--- src/rtl/counter_game_master.sv ---
// Host-side master for the counter game: loads one configuration, strobes INIT,
// steers ctrl while the game runs, tallies WINNER/LOSER pulses, cross-checks the
// reported WHO against those tallies and reports the outcome with a done pulse.
module counter_game_master #(
   parameter int unsigned COUNTER_SIZE   = 4,
   parameter int unsigned TALLY_MAX      = 15,
   parameter int unsigned TIMEOUT_CYCLES = 1024
) (
   input  logic                    clk,
   input  logic                    rst_l,
   input  logic                    cmd_valid,
   output logic                    cmd_ready,
   input  logic [COUNTER_SIZE-1:0] cmd_load,
   input  logic [1:0]              cmd_ctrl,
   input  logic                    cmd_bounce,
   input  logic                    abort,
   output logic                    INIT,
   output logic [COUNTER_SIZE-1:0] loadValue,
   output logic [1:0]              ctrl,
   input  logic [1:0]              WHO,
   input  logic                    LOSER,
   input  logic                    WINNER,
   input  logic                    GAMEOVER,
   output logic                    done,
   output logic [1:0]              result_who,
   output logic [COUNTER_SIZE-1:0] win_tally,
   output logic [COUNTER_SIZE-1:0] lose_tally,
   output logic                    mismatch,
   output logic                    timeout
);

   localparam int unsigned WdW = (TIMEOUT_CYCLES > 1) ? $clog2(TIMEOUT_CYCLES) : 1;
   localparam logic [WdW-1:0] WdLast = WdW'(TIMEOUT_CYCLES - 1);
   localparam logic [COUNTER_SIZE-1:0] TallySat = '1;
   localparam logic [COUNTER_SIZE-1:0] TallyTarget = COUNTER_SIZE'(TALLY_MAX);

   typedef enum logic [1:0] {StIdle, StInitPulse, StRun, StReport} state_e;

   state_e state_q, state_d;

   logic [COUNTER_SIZE-1:0] load_q;
   logic [1:0]              ctrl_q;
   logic                    bounce_q;
   logic [COUNTER_SIZE-1:0] win_q, lose_q;
   logic [1:0]              who_q;
   logic                    mismatch_q;
   logic                    timeout_q;
   logic [WdW-1:0]          wd_q;

   logic [COUNTER_SIZE-1:0] next_win, next_lose;
   logic [1:0]              exp_who;
   logic                    wd_expired;

   // Saturating tally increments and the WHO value the tallies predict.
   always_comb begin
      next_lose = (lose_q == TallySat) ? lose_q : lose_q + COUNTER_SIZE'(LOSER);
      next_win  = (win_q == TallySat) ? win_q : win_q + COUNTER_SIZE'(WINNER);
      exp_who   = 2'b00;
      if (next_lose == TallyTarget) begin
         exp_who = 2'b01;
      end else if (next_win == TallyTarget) begin
         exp_who = 2'b10;
      end
      wd_expired = (wd_q == WdLast);
   end

   // State register.
   always_ff @(posedge clk or posedge rst_l) begin
      if (rst_l) begin
         state_q <= StIdle;
      end else begin
         state_q <= state_d;
      end
   end

   // Next-state logic; abort outranks GAMEOVER, which outranks the watchdog.
   always_comb begin
      state_d = state_q;
      unique case (state_q)
         StIdle:      if (cmd_valid) state_d = StInitPulse;
         StInitPulse: state_d = abort ? StIdle : StRun;
         StRun: begin
            if (abort) begin
               state_d = StIdle;
            end else if (GAMEOVER || wd_expired) begin
               state_d = StReport;
            end
         end
         StReport:    state_d = StIdle;
         default:     state_d = StIdle;
      endcase
   end

   // State-decoded outputs.
   always_comb begin
      cmd_ready = (state_q == StIdle);
      INIT      = (state_q == StInitPulse);
      done      = (state_q == StReport);
   end

   // Game datapath: configuration capture, tallies, WHO check and watchdog.
   always_ff @(posedge clk or posedge rst_l) begin
      if (rst_l) begin
         load_q     <= '0;
         ctrl_q     <= '0;
         bounce_q   <= 1'b0;
         win_q      <= '0;
         lose_q     <= '0;
         who_q      <= '0;
         mismatch_q <= 1'b0;
         timeout_q  <= 1'b0;
         wd_q       <= '0;
      end else begin
         case (state_q)
            StIdle: begin
               if (cmd_valid) begin
                  load_q     <= cmd_load;
                  ctrl_q     <= cmd_ctrl;
                  bounce_q   <= cmd_bounce;
                  win_q      <= '0;
                  lose_q     <= '0;
                  who_q      <= '0;
                  mismatch_q <= 1'b0;
                  timeout_q  <= 1'b0;
               end
            end
            StInitPulse: begin
               wd_q <= '0;
            end
            StRun: begin
               // An aborted game leaves every result untouched.
               if (!abort) begin
                  win_q  <= next_win;
                  lose_q <= next_lose;
                  wd_q   <= wd_q + WdW'(1);
                  if (LOSER && WINNER) begin
                     mismatch_q <= 1'b1;
                  end
                  if (bounce_q && (LOSER || WINNER)) begin
                     ctrl_q[1] <= ~ctrl_q[1];
                  end
                  if (GAMEOVER) begin
                     who_q <= WHO;
                     if (WHO != exp_who) begin
                        mismatch_q <= 1'b1;
                     end
                  end else if (wd_expired) begin
                     timeout_q <= 1'b1;
                     who_q     <= 2'b00;
                  end
               end
            end
            default: ;
         endcase
      end
   end

   assign loadValue  = load_q;
   assign ctrl       = ctrl_q;
   assign result_who = who_q;
   assign win_tally  = win_q;
   assign lose_tally = lose_q;
   assign mismatch   = mismatch_q;
   assign timeout    = timeout_q;

endmodule

--- config.mk ---
export PLATFORM = ihp-sg13g2
export DESIGN_NAME = counter_game_master
export DESIGN_NICKNAME = d
export VERILOG_FILES = /design/src/rtl/counter_game_master.sv
export SDC_FILE = /design/constraint.sdc
export NUM_CORES = 1
export LEC_CHECK = 0
export BUFFER_PORTS_ARGS = -buffer_cell sg13g2_buf_4
export CORE_ASPECT_RATIO = 0.75
export CORE_MARGIN = 22
export CORE_UTILIZATION = 35
export DETAILED_ROUTE_END_ITERATION = 10
export SYNTH_ARGS = -nofsm -noshare
export SYNTH_HDL_FRONTEND = slang
export SYNTH_SLANG_ARGS = --single-unit
export TNS_END_PERCENT = 1
--- constraint.sdc ---
create_clock -name clk -period 1.7 [get_ports clk]
set_clock_uncertainty 0.15 [all_clocks]
set_input_delay 0.085 -clock clk [delete_from_list [all_inputs] [get_ports clk]]
set_output_delay 0.085 -clock clk [all_outputs]
set_load 0.01 [all_outputs]
* Word-level counts from Yosys, hierarchy flattened
Index checks and enable logic that the tools add are counted.
** Word-level totals
- Word-level logic and storage cells :: 80
- Register bits :: 31
- Input port bits :: 16
- Output and inout port bits :: 21
** Cells by class
- Add/subtract/negate cells :: 3
- Equal/unequal tests :: 16
- Reductions and logical operators :: 14
- Bitwise operators :: 1
- Multiplexer cells :: 35
** Operator list (count)
- $mux 2 :: 11
- $mux 4 :: 5
- $pmux 10 s2 :: 1
- $eq 4x4->1 const B :: 4
- $pmux 4 s2 :: 2
- $add 10x1->10 const B :: 1
- $eq 10x10->1 const B :: 1
- $mux 1 :: 10
- $mux 10 :: 1
- $ne 2x2->1 const B :: 5
- $add 4x1->4 :: 2
- $pmux 2 s4 :: 1
- $reduce_and 4->1 :: 2
- $ne 3x3->1 const B :: 2
- $pmux 1 s2 :: 3
- $reduce_and 2->1 :: 3
- $reduce_and 5->1 :: 1
- $eq 2x2->1 const B :: 2
- $pmux 2 s2 :: 1
- $reduce_bool 2->1 :: 2
- $reduce_and 3->1 :: 1
- $eq 2x1->1 const B :: 1
- $logic_and 1x1->1 :: 2
- $logic_not 2->1 :: 1
- 3 further kinds :: 4

* Longest topological paths before layout
Gate-level depths: netlist of the first run.
- Depth after elaboration :: 10
- Depth in mapped cells :: 5
- Depth with buffers taken out :: 4

* Worst setup path before layout of the first run
Ideal clock, no wire load.
- Path kind :: reg2reg
- Start :: register wd_q[1]
- End :: register wd_q[8]
- Stages on the path, launching flop included :: 5
- Arrival :: 0.897 ns
- Clock period less this slack :: 1.165 ns
- Required time :: 1.432 ns
- Setup slack :: 0.535 ns
- Setup time :: 0.118 ns
- Path buffers :: 0
- Cell sequence :: dfrbpq_1 > nand3_1 > nor4_2 > nand3_1 > mux2_1
** On the way
- Cells in the longest elaborated chain, start to end :: 3
** RTL lines
- start: declaration :: line 48 : logic [WdW-1:0] wd_q;
- start signal: assignment :: line 135 : wd_q <= wd_q + WdW'(1);
- $add 10x1->10 :: line 135
- $mux 10 :: line 132 : if (!abort) begin
- $pmux 10 s2 :: line 114 : case (state_q)
No other way between the ends. The select of a mux whose other input is x is not followed.
A chain may end at the register's enable or synchronous reset.

* Worst setup path in the final report of the first run
- Start :: register state_q[1]
- End :: register who_q[1] (netlist: result_who[1])
** On the way
- Cells in the longest elaborated chain, start to end :: 3
- Elaborated cells between the ends (all ways) :: 8
- Classes of those cells :: eq/ne: 4; mux: 1; reduce/logical: 3
** RTL lines
- start: declaration :: line 39 : state_e state_q, state_d;
- start signal: assignment :: line 70 : state_q <= StIdle;
- start signal: assignment :: line 72 : state_q <= state_d;
- $eq 2x2->1 / $logic_not 2->1 (equally long branches) :: line 114
- $ne 3x3->1 (no line), or another cell as far along
- $reduce_and 4->1 (no line)
- end signal: assignment :: line 109 : who_q <= '0;
- end signal: assignment :: line 122 : who_q <= '0;
- end signal: assignment :: line 143 : who_q <= WHO;
- end: declaration :: line 45 : logic [1:0] who_q;
Parallel ways exist; a longest one is shown, timed or not.

==> impl_metrics.env, run 1 <==
export IMPL_layout_common_cells="45 x buf_4, 31 x dfrbpq_1, 16 x inv_1"
export IMPL_grt_pass1_vias=1505
export IMPL_max_cap_violations=0
export IMPL_synth_compound_area_frac=0.1323
export IMPL_drt_iter0_markers=61
export IMPL_synth_comb_area_leader="simple AND/OR/NAND/NOR gates"
export IMPL_ant_nets=0
export IMPL_muxShareOfSynthArea=0.04994
export IMPL_tapCellCount=0
export IMPL_drt_pass1_iterations=4
export IMPL_drv_fanout=0
export IMPL_cts_root_buf="buf_4"
export IMPL_cts_buffer_depth=2
export IMPL_internal_power_uw=1621
export IMPL_seq_area_sq_um=1519
export IMPL_wl_metal3_microns=2906
export IMPL_antenna_found_initial=0
export IMPL_worstHoldStart="abort"
export IMPL_tns_ns=0
export IMPL_nFillCells=484
export IMPL_hold_violations=0
export IMPL_synth_simple_gate_area_share=0.2316
export IMPL_power_density_nw_per_um2=548.0
export IMPL_synthXorXnorAreaFrac=0.01998
export IMPL_seqPwrFrac=0.598
export IMPL_rows=20
export IMPL_critPathRequiredTime_ns=1.64
export IMPL_rsz0062_at_grt="false"
export IMPL_ctsHtreeMaxLevel=3
export IMPL_place_inst=215
export IMPL_syn2layout_area_growth_pct=30.59
export IMPL_fmaxAchievable_mhz=638.9
export IMPL_period_share=0.9207
export IMPL_grt_start_max_net_pins=9
export IMPL_port_buffers=36
export IMPL_vias=1367
export IMPL_start_kind="flip-flop"
export IMPL_cts_sinks=31
export IMPL_worstHoldPathCells=4
export IMPL_io_pins=37
export IMPL_layout_min_cycle_time_ns=1.565
export IMPL_status="finished, final reports clean"
export IMPL_layout_commonest_cell="buf_4"
export IMPL_slew_headroom=0.8716
export IMPL_synthCells=174
export IMPL_p_comb_frac=0.226
export IMPL_grt_ovfl_total=0
export IMPL_drc=0
export IMPL_avgRoutedWirePerCell_microns=25.18
export IMPL_clk_pin_slew_ns=0.04
export IMPL_clk_latency_ns=0.23
export IMPL_wl_metal2_microns=3020
export IMPL_slowest_delay_ns=0.39
export IMPL_end_kind="flip-flop"
export IMPL_ctsHoldBuffers=12
export IMPL_wl_metal4_microns=41
export IMPL_multiInputGateArea_sq_um=1261
export IMPL_worstPathCellList="nand2b_1 -> nor3_1 -> nand2_1 -> dlygate4sd3_1 -> o21ai_1"
export IMPL_clock_power_share=0.176
export IMPL_cts_repair_resized=0
export IMPL_setup_viol=0
export IMPL_antenna_cells=0
export IMPL_numCtsBuffers=9
export IMPL_syn_nets=190
export IMPL_synth_ff_type="dfrbpq_1"
export IMPL_nets=254
export IMPL_synth_cell_area_sq_um=2907
export IMPL_grt_use_total=0.04841
export IMPL_syn_avg_cell_area_sq_um=16.70
export IMPL_reg2reg_slack_ns=0.13
export IMPL_design_die_area_sq_um=18340
export IMPL_routed_wl_microns=5968
export IMPL_ys_seq_area_frac=0.5225
export IMPL_drive_gt1_frac=0.1941
export IMPL_synth_seq_cells=31
export IMPL_p_sw_uw=458.8
export IMPL_crit_fanout=8
export IMPL_arrival_ns=1.51
export IMPL_reg2reg_to="result_who[1]"
export IMPL_worstMarginPinSlew_ns=0.3220
export IMPL_final_util=0.4776
export IMPL_worstReg2RegStart="state_q[1]"
export IMPL_min_path_type="in2reg"
export IMPL_dp_hpwl_microns=4628
export IMPL_grt_pass1_wl_microns=9626
export IMPL_r2r_worst_path_cells=5
export IMPL_p_leak_uw=0.2805
export IMPL_start_util=0.3658
export IMPL_fin_cells=237
export IMPL_die_y_microns=122.9
export IMPL_core_area_sq_um=7947
export IMPL_ys_warnings_count=1
export IMPL_cts_setup_buffers=0
export IMPL_crit_type="reg2reg"
export IMPL_slew_violations=0
export IMPL_place_gp_congestion=0.5081
export IMPL_ir_drop_mv=6.522
export IMPL_cts_tree="built"
export IMPL_synth_cell_types=25
export IMPL_slowest_stage="dlygate4sd3_1"
export IMPL_worstHoldEndpoint="win_tally[0]"
export IMPL_die_x_microns=149.2
export IMPL_netSwitchingFraction=0.2206
export IMPL_viasPerCell=5.768
-- worst max-delay path: cells and delay by family, from the launching register on --
family,cells,cell delay (ns)
flip-flops,1,0.25
buffers and inverters,1,0.39
AO/OA/AOI/OAI,1,0.04
AND/OR/NAND/NOR,3,0.60
-- area by class of cell --
cell class / instances / share of cell area
Clock buffer: 9 / 0.03442
Clock inverter: 1 / 0.001434
Inverter: 15 / 0.02151
Sequential cell: 31 / 0.4001
Timing Repair Buffer: 59 / 0.2103
Multi-Input combinational cell: 122 / 0.3322
-- through the flow --
step	power, uW	hold slack (ns)	instance area (sq um)	setup slack (ns)
after floorplan	1479	0.03057	2907	0.5348
final	2080	0.01662	3796	0.1348
after CTS	2106	0.01565	3796	0.1449
after global routing	2190	0.01883	3796	0.01544
after detailed placement	1722	0.1064	3464	0.3404
after global placement	1715	0.1046	3464	0.3963
-- power groups by stage --
stage	clock (uW)	combinational (uW)	sequential [uW]
floorplan	0	231	1250
global placement	0	461	1250
detailed placement	0	467	1260
CTS	376	483	1250
global route	409	522	1260
finish	366	470	1240
-- layer usage --
layer / up-vias / GRT usage / share of wire
Metal1: 761 / - / -
Metal2: 596 / 0.1142 / 0.51
Metal3: 10 / 0.08215 / 0.49
Metal4: 0 / 0.0004933 / 0.0069
Metal5: - / 0 / 0
-- synth_stat cells, drive strengths merged, types with 6 or more instances --
master | count | area share
a21oi | 7 | 0.022
mux2 | 8 | 0.050
dfrbpq | 31 | 0.52
nand2 | 13 | 0.032
nand2b | 7 | 0.022
buf | 6 | 0.016
o21ai | 14 | 0.044
nor3 | 10 | 0.031
nand3 | 7 | 0.022
inv | 15 | 0.028
and2 | 11 | 0.034
nor2 | 10 | 0.025
a21o | 7 | 0.031
-- sequential cells by signal, indices dropped and copies added (netlist names) --
signal      count
state_q         2
ctrl            2
win_tally       4
lose_tally      4
bounce_q        1
loadValue       4
wd_q           10
timeout         1
mismatch        1
result_who      2
-- worst max path at each step --
stage / from / to / slack (ns)
floorplan: wd_q[1] / wd_q[8] / 0.53
global placement: state_q[1] / wd_q[8] / 0.40
detailed placement: state_q[1] / wd_q[8] / 0.34
CTS: state_q[1] / result_who[1] / 0.14
global route: state_q[1] / result_who[1] / 0.02
finish: state_q[1] / result_who[1] / 0.13
-- kinds of logic after synthesis --
family                    after synthesis
and+or+nand+nor                        74
buffers and inverters                  21
muxes                                   8
xor gates and xnor gates                4
DFF                                    31
AOI/OAI and AO/OA                      36
No activity file was read; power rests on OpenSTA's default activity.
==> run 2: changes to the inputs <==
- CORE_ASPECT_RATIO: 0.75 -> default
==> run 2 against run 1 <==
The run now ends with hold timing unresolved. Critical path depth up 1. Via count rose by 0.95%. Combinational power is 0.9% higher. Worst hold slack lost 0.019 ns. Cell count decreased by 0.84%. Cell area shrank 0.19%. Clock power about the same. Sequential power hardly changed. Worst setup slack better by 0.060 ns. Routed wire length fell by 5.1%. Critical endpoint unchanged. Largest power group unchanged.
==> impl_metrics.env, run 2 (synthesis results as in run 1) <==
export IMPL_cts_tree="built"
export IMPL_avgRoutedWirePerCell_microns=24.11
export IMPL_timing_hold_ws_ns=-0.002191
export IMPL_slew_violations=0
export IMPL_worstReg2RegStart="state_q[0]"
export IMPL_core_area_sq_um=7887
export IMPL_ctsHtreeMaxLevel=3
export IMPL_routed_wl_microns=5665
export IMPL_drt_iter0_markers=67
export IMPL_die_x_microns=135.1
export IMPL_crit_fanout=7
export IMPL_critPathRequiredTime_ns=1.64
export IMPL_clk_pin_slew_ns=0.04
export IMPL_crit_type="reg2reg"
export IMPL_grt_use_total=0.04637
export IMPL_setup_viol=0
export IMPL_worstPathCellList="nand2b_1 -> buf_1 -> nor3_2 -> nand2_1 -> dlygate4sd3_1 -> o21ai_1"
export IMPL_wl_metal4_microns=115
export IMPL_min_path_type="in2async"
export IMPL_start_kind="flip-flop"
export IMPL_grt_start_max_net_pins=9
export IMPL_grt_pass1_vias=1469
export IMPL_wl_metal2_microns=2897
export IMPL_rows=23
export IMPL_largest_reg_flops=10
export IMPL_viasPerCell=5.872
export IMPL_cp_num_buf_inv=2
export IMPL_nets=252
export IMPL_p_leak_uw=0.2772
export IMPL_ir_drop_mv=3.495
export IMPL_layout_common_cells="45 x buf_4, 31 x dfrbpq_1, 16 x inv_1"
export IMPL_end_kind="flip-flop"
export IMPL_hold_violations=2
export IMPL_grt_pass1_wl_microns=8971
export IMPL_clk_latency_ns=0.22
export IMPL_grt_ovfl_total=0
export IMPL_tns_ns=0
export IMPL_slew_headroom=0.8665
export IMPL_place_gp_congestion=0.5060
export IMPL_design_die_area_sq_um=18260
export IMPL_tapCellCount=0
export IMPL_power_density_nw_per_um2=548.4
export IMPL_port_buffers=36
export IMPL_reg2reg_slack_ns=0.19
export IMPL_r2r_worst_path_cells=6
export IMPL_layout_min_cycle_time_ns=1.505
export IMPL_vias=1380
export IMPL_slowest_delay_ns=0.39
export IMPL_cts_root_buf="buf_4"
export IMPL_violations="hold timing"
export IMPL_ant_nets=0
export IMPL_period_share=0.8856
export IMPL_start_util=0.3685
export IMPL_antenna_cells=0
export IMPL_reg2reg_to="result_who[1]"
export IMPL_power_uw=2078
export IMPL_wl_metal3_microns=2651
export IMPL_worstMarginPinSlew_ns=0.3347
export IMPL_drt_pass1_iterations=4
export IMPL_die_y_microns=135.1
export IMPL_cts_sinks=31
export IMPL_io_pins=37
export IMPL_fmaxAchievable_mhz=664.2
export IMPL_regMostFlops="wd_q"
export IMPL_max_cap_violations=0
export IMPL_crit_start="state_q[0]"
export IMPL_drc=0
export IMPL_slowest_stage="dlygate4sd3_1"
export IMPL_rsz0062_at_grt="false"
export IMPL_layout_commonest_cell="buf_4"
export IMPL_drive_gt1_frac=0.2000
export IMPL_seq_area_sq_um=1519
export IMPL_critPathTopFamily="buffers and inverters"
export IMPL_numCtsBuffers=9
export IMPL_arrival_ns=1.45
export IMPL_dp_hpwl_microns=4421
export IMPL_drv_fanout=0
export IMPL_cts_buffer_depth=2
export IMPL_syn2layout_area_growth_pct=30.34
export IMPL_status="finished, violations left"
export IMPL_nFillCells=472
export IMPL_multiInputGateArea_sq_um=1268
export IMPL_antenna_found_initial=0
==> run 2: how the worst max path moves through the flow <==
stage / endpoint / depth (start not counted)
after floorplan: wd_q[8] / 4
after global placement: win_tally[1] / 5
after detailed placement: win_tally[1] / 5
after CTS: result_who[1] / 6
after global routing: result_who[1] / 6
final: result_who[1] / 6
==> run 2: cell type report <==
| cell class | count | area share |
|---|---|---|
| inverter | 15 | 0.02155 |
| clock inverter | 1 | 0.001437 |
| timing repair buffer | 57 | 0.2069 |
| multi-input combinational | 122 | 0.3348 |
| sequential | 31 | 0.4009 |
| clock buffer | 9 | 0.03448 |
==> run 2: where the power goes <==
group	internal (uW)	switching, uW
Sequential	1170	65.4
Clock	195	170
Combinational	253	221
==> run 2: what timing repair did <==
action	in CTS	in global routing
setup endpoints to repair	0	1
setup buffers	0	0
hold buffers	11	1
gates resized for setup	0	1
hold endpoints to repair	12	2
==> run 2: per-stage QoR <==
stage / hold slack [ns] / cells / cell area, sq um / util / worst slack, ns
6_report: -0.002191 / 235 / 3788 / 0.4803 / 0.1945
5_1_grt: 0.001404 / 235 / 3788 / 0.4803 / 0.1045
4_1_cts: 0.001963 / 234 / 3765 / 0.4773 / 0.1111
3_5_place_dp: 0.1170 / 213 / 3449 / 0.4373 / 0.3627
3_3_place_gp: 0.1032 / 213 / 3449 / 0.4373 / 0.4172
2_1_floorplan: 0.03057 / 174 / 2907 / - / 0.5348
==> run 2: per-layer routing <==
layer / up-vias / GRT usage / part of all wire
Metal4: 0 / 0.001839 / 0.020
Metal3: 14 / 0.07546 / 0.47
Metal1: 758 / - / -
Metal5: - / 0 / 0
Metal2: 608 / 0.1130 / 0.51
==> run 3: changes to the inputs <==
- RECOVER_POWER: default -> 50
==> run 3 against run 2 <==
The flow now finishes without violations. Count of clock-buffer cells in the layout is the same. Routed wire length grew 0.58%. Fmax shrank 0.24%. Register-to-register slack is essentially flat. Via count grew 0.29%. Sequential power is essentially flat. Clock power is essentially flat. Sequential cell count is the same. Sequential share of layout area grew 0.39 points. Largest cell class unchanged.
==> impl_metrics.env, run 3 (synthesis results as in run 1) <==
export IMPL_status="finished, final reports clean"
export IMPL_cts_tree="built"
export IMPL_grt_start_max_net_pins=9
export IMPL_ctsHtreeMaxLevel=3
export IMPL_layout_commonest_cell="buf_4"
export IMPL_die_x_microns=135.1
export IMPL_dp_hpwl_microns=4421
export IMPL_routed_wl_microns=5698
export IMPL_hold_violations=0
export IMPL_cts_buffer_depth=2
export IMPL_slew_headroom=0.8665
export IMPL_drive_gt1_frac=0.1532
export IMPL_final_util=0.4757
export IMPL_cts_root_buf="buf_4"
export IMPL_fmaxAchievable_mhz=662.7
export IMPL_crit_type="reg2reg"
export IMPL_end_kind="flip-flop"
export IMPL_nets=252
export IMPL_design_die_area_sq_um=18260
export IMPL_place_gp_congestion=0.5060
export IMPL_cts_sinks=31
export IMPL_nFillCells=474
export IMPL_die_y_microns=135.1
export IMPL_worstMarginPinSlew_ns=0.3348
export IMPL_start_kind="flip-flop"
export IMPL_clk_pin_slew_ns=0.04
export IMPL_largest_reg_flops=10
export IMPL_grt_use_total=0.04637
export IMPL_tns_ns=0
export IMPL_avgRoutedWirePerCell_microns=24.25
export IMPL_ant_nets=0
export IMPL_core_area_sq_um=7887
export IMPL_vias=1384
export IMPL_min_path_type="in2reg"
export IMPL_syn2layout_area_growth_pct=29.09
export IMPL_critPathRequiredTime_ns=1.64
export IMPL_setup_viol=0
export IMPL_period_share=0.8877
export IMPL_p_leak_uw=0.2770
export IMPL_start_util=0.3685
export IMPL_grt_pass1_wl_microns=8971
export IMPL_arrival_ns=1.45
export IMPL_crit_fanout=7
export IMPL_antenna_found_initial=0
export IMPL_rows=23
export IMPL_cts_setup_buffers=0
export IMPL_drv_fanout=0
export IMPL_antenna_cells=0
export IMPL_clk_latency_ns=0.22
export IMPL_grt_pass1_vias=1469
export IMPL_regMostFlops="wd_q"
export IMPL_tapCellCount=0
export IMPL_ir_drop_mv=3.498
export IMPL_numCtsBuffers=9
export IMPL_drt_iter0_markers=63
export IMPL_port_buffers=36
export IMPL_drt_pass1_iterations=4
export IMPL_layout_common_cells="34 x buf_4, 31 x dfrbpq_1, 16 x inv_1"
export IMPL_rsz0062_at_grt="false"
export IMPL_drc=0
export IMPL_grt_ovfl_total=0
export IMPL_power_uw=2044
export IMPL_power_density_nw_per_um2=544.7
export IMPL_viasPerCell=5.889
export IMPL_max_cap_violations=0
export IMPL_slew_violations=0
export IMPL_io_pins=37
export IMPL_layout_min_cycle_time_ns=1.509
-- run 3: where the power goes --
| group | switching [uW] | internal [uW] |
|---|---|---|
| Combinational | 221 | 223 |
| Clock | 170 | 195 |
| Sequential | 62.2 | 1170 |
| Total | 453 | 1590 |
-- run 3: what timing repair did --
action                                  in CTS  in global routing
gates resized for setup                      0                  1
hold buffers                                11                  1
endpoints found under the setup margin       0                  1
hold endpoints to repair                    12                  2
-- run 3: worst paths after layout --
| kind | start | end | slack [ns] | cells after the start |
|---|---|---|---|---|
| hold reg to reg | timeout | timeout | 0.13 | 2 |
| hold / removal | LOSER | lose_tally[0] | 0.05 | 4 |
| min in group asynchronous | rst_l | state_q[0] | 0.13 | 2 |
| setup reg to reg | state_q[0] | result_who[1] | 0.19 | 6 |
| max in group asynchronous | rst_l | wd_q[6] | 0.96 | 3 |
| setup / recovery | state_q[0] | result_who[1] | 0.19 | 6 |
-- run 3: cell type report --
class	instances	area, sq um	share of cell area
clock buffer	9	130.6	0.03482
inverter	15	81.65	0.02176
clock inverter	1	5.443	0.001451
timing repair buffer	57	747.5	0.1992
multi-input combinational	122	1268	0.3380
sequential	31	1519	0.4047
-- run 3: critical path, cell delays in order (launching register included) --
cell and delay [ns]:
dfrbpq_1 0.22, nand2b_1 0.22, buf_1 0.16, nor3_2 0.13, nand2_1 0.07, dlygate4sd3_1 0.39, o21ai_1 0.04
-- run 3: routing by layer --
layer | up-vias | track usage | share of wire | wire length, microns
Metal3 | 16 | 0.07546 | 0.47 | 2669
Metal5 | - | 0 | 0 | 0
Metal1 | 759 | - | - | -
Metal4 | 0 | 0.001839 | 0.021 | 118
Metal2 | 609 | 0.1130 | 0.51 | 2909
-- run 3: per-stage QoR --
| stage | setup WS [ns] | area, sq um | std cells | hold slack [ns] |
|---|---|---|---|---|
| floorplan | 0.5348 | 2907 | 174 | 0.03057 |
| global placement | 0.4172 | 3449 | 213 | 0.1032 |
| detailed placement | 0.3627 | 3449 | 213 | 0.1170 |
| global route | 0.1045 | 3752 | 235 | 0.03910 |
| finish | 0.1910 | 3752 | 235 | 0.04737 |
| CTS | 0.1111 | 3765 | 234 | 0.001963 |
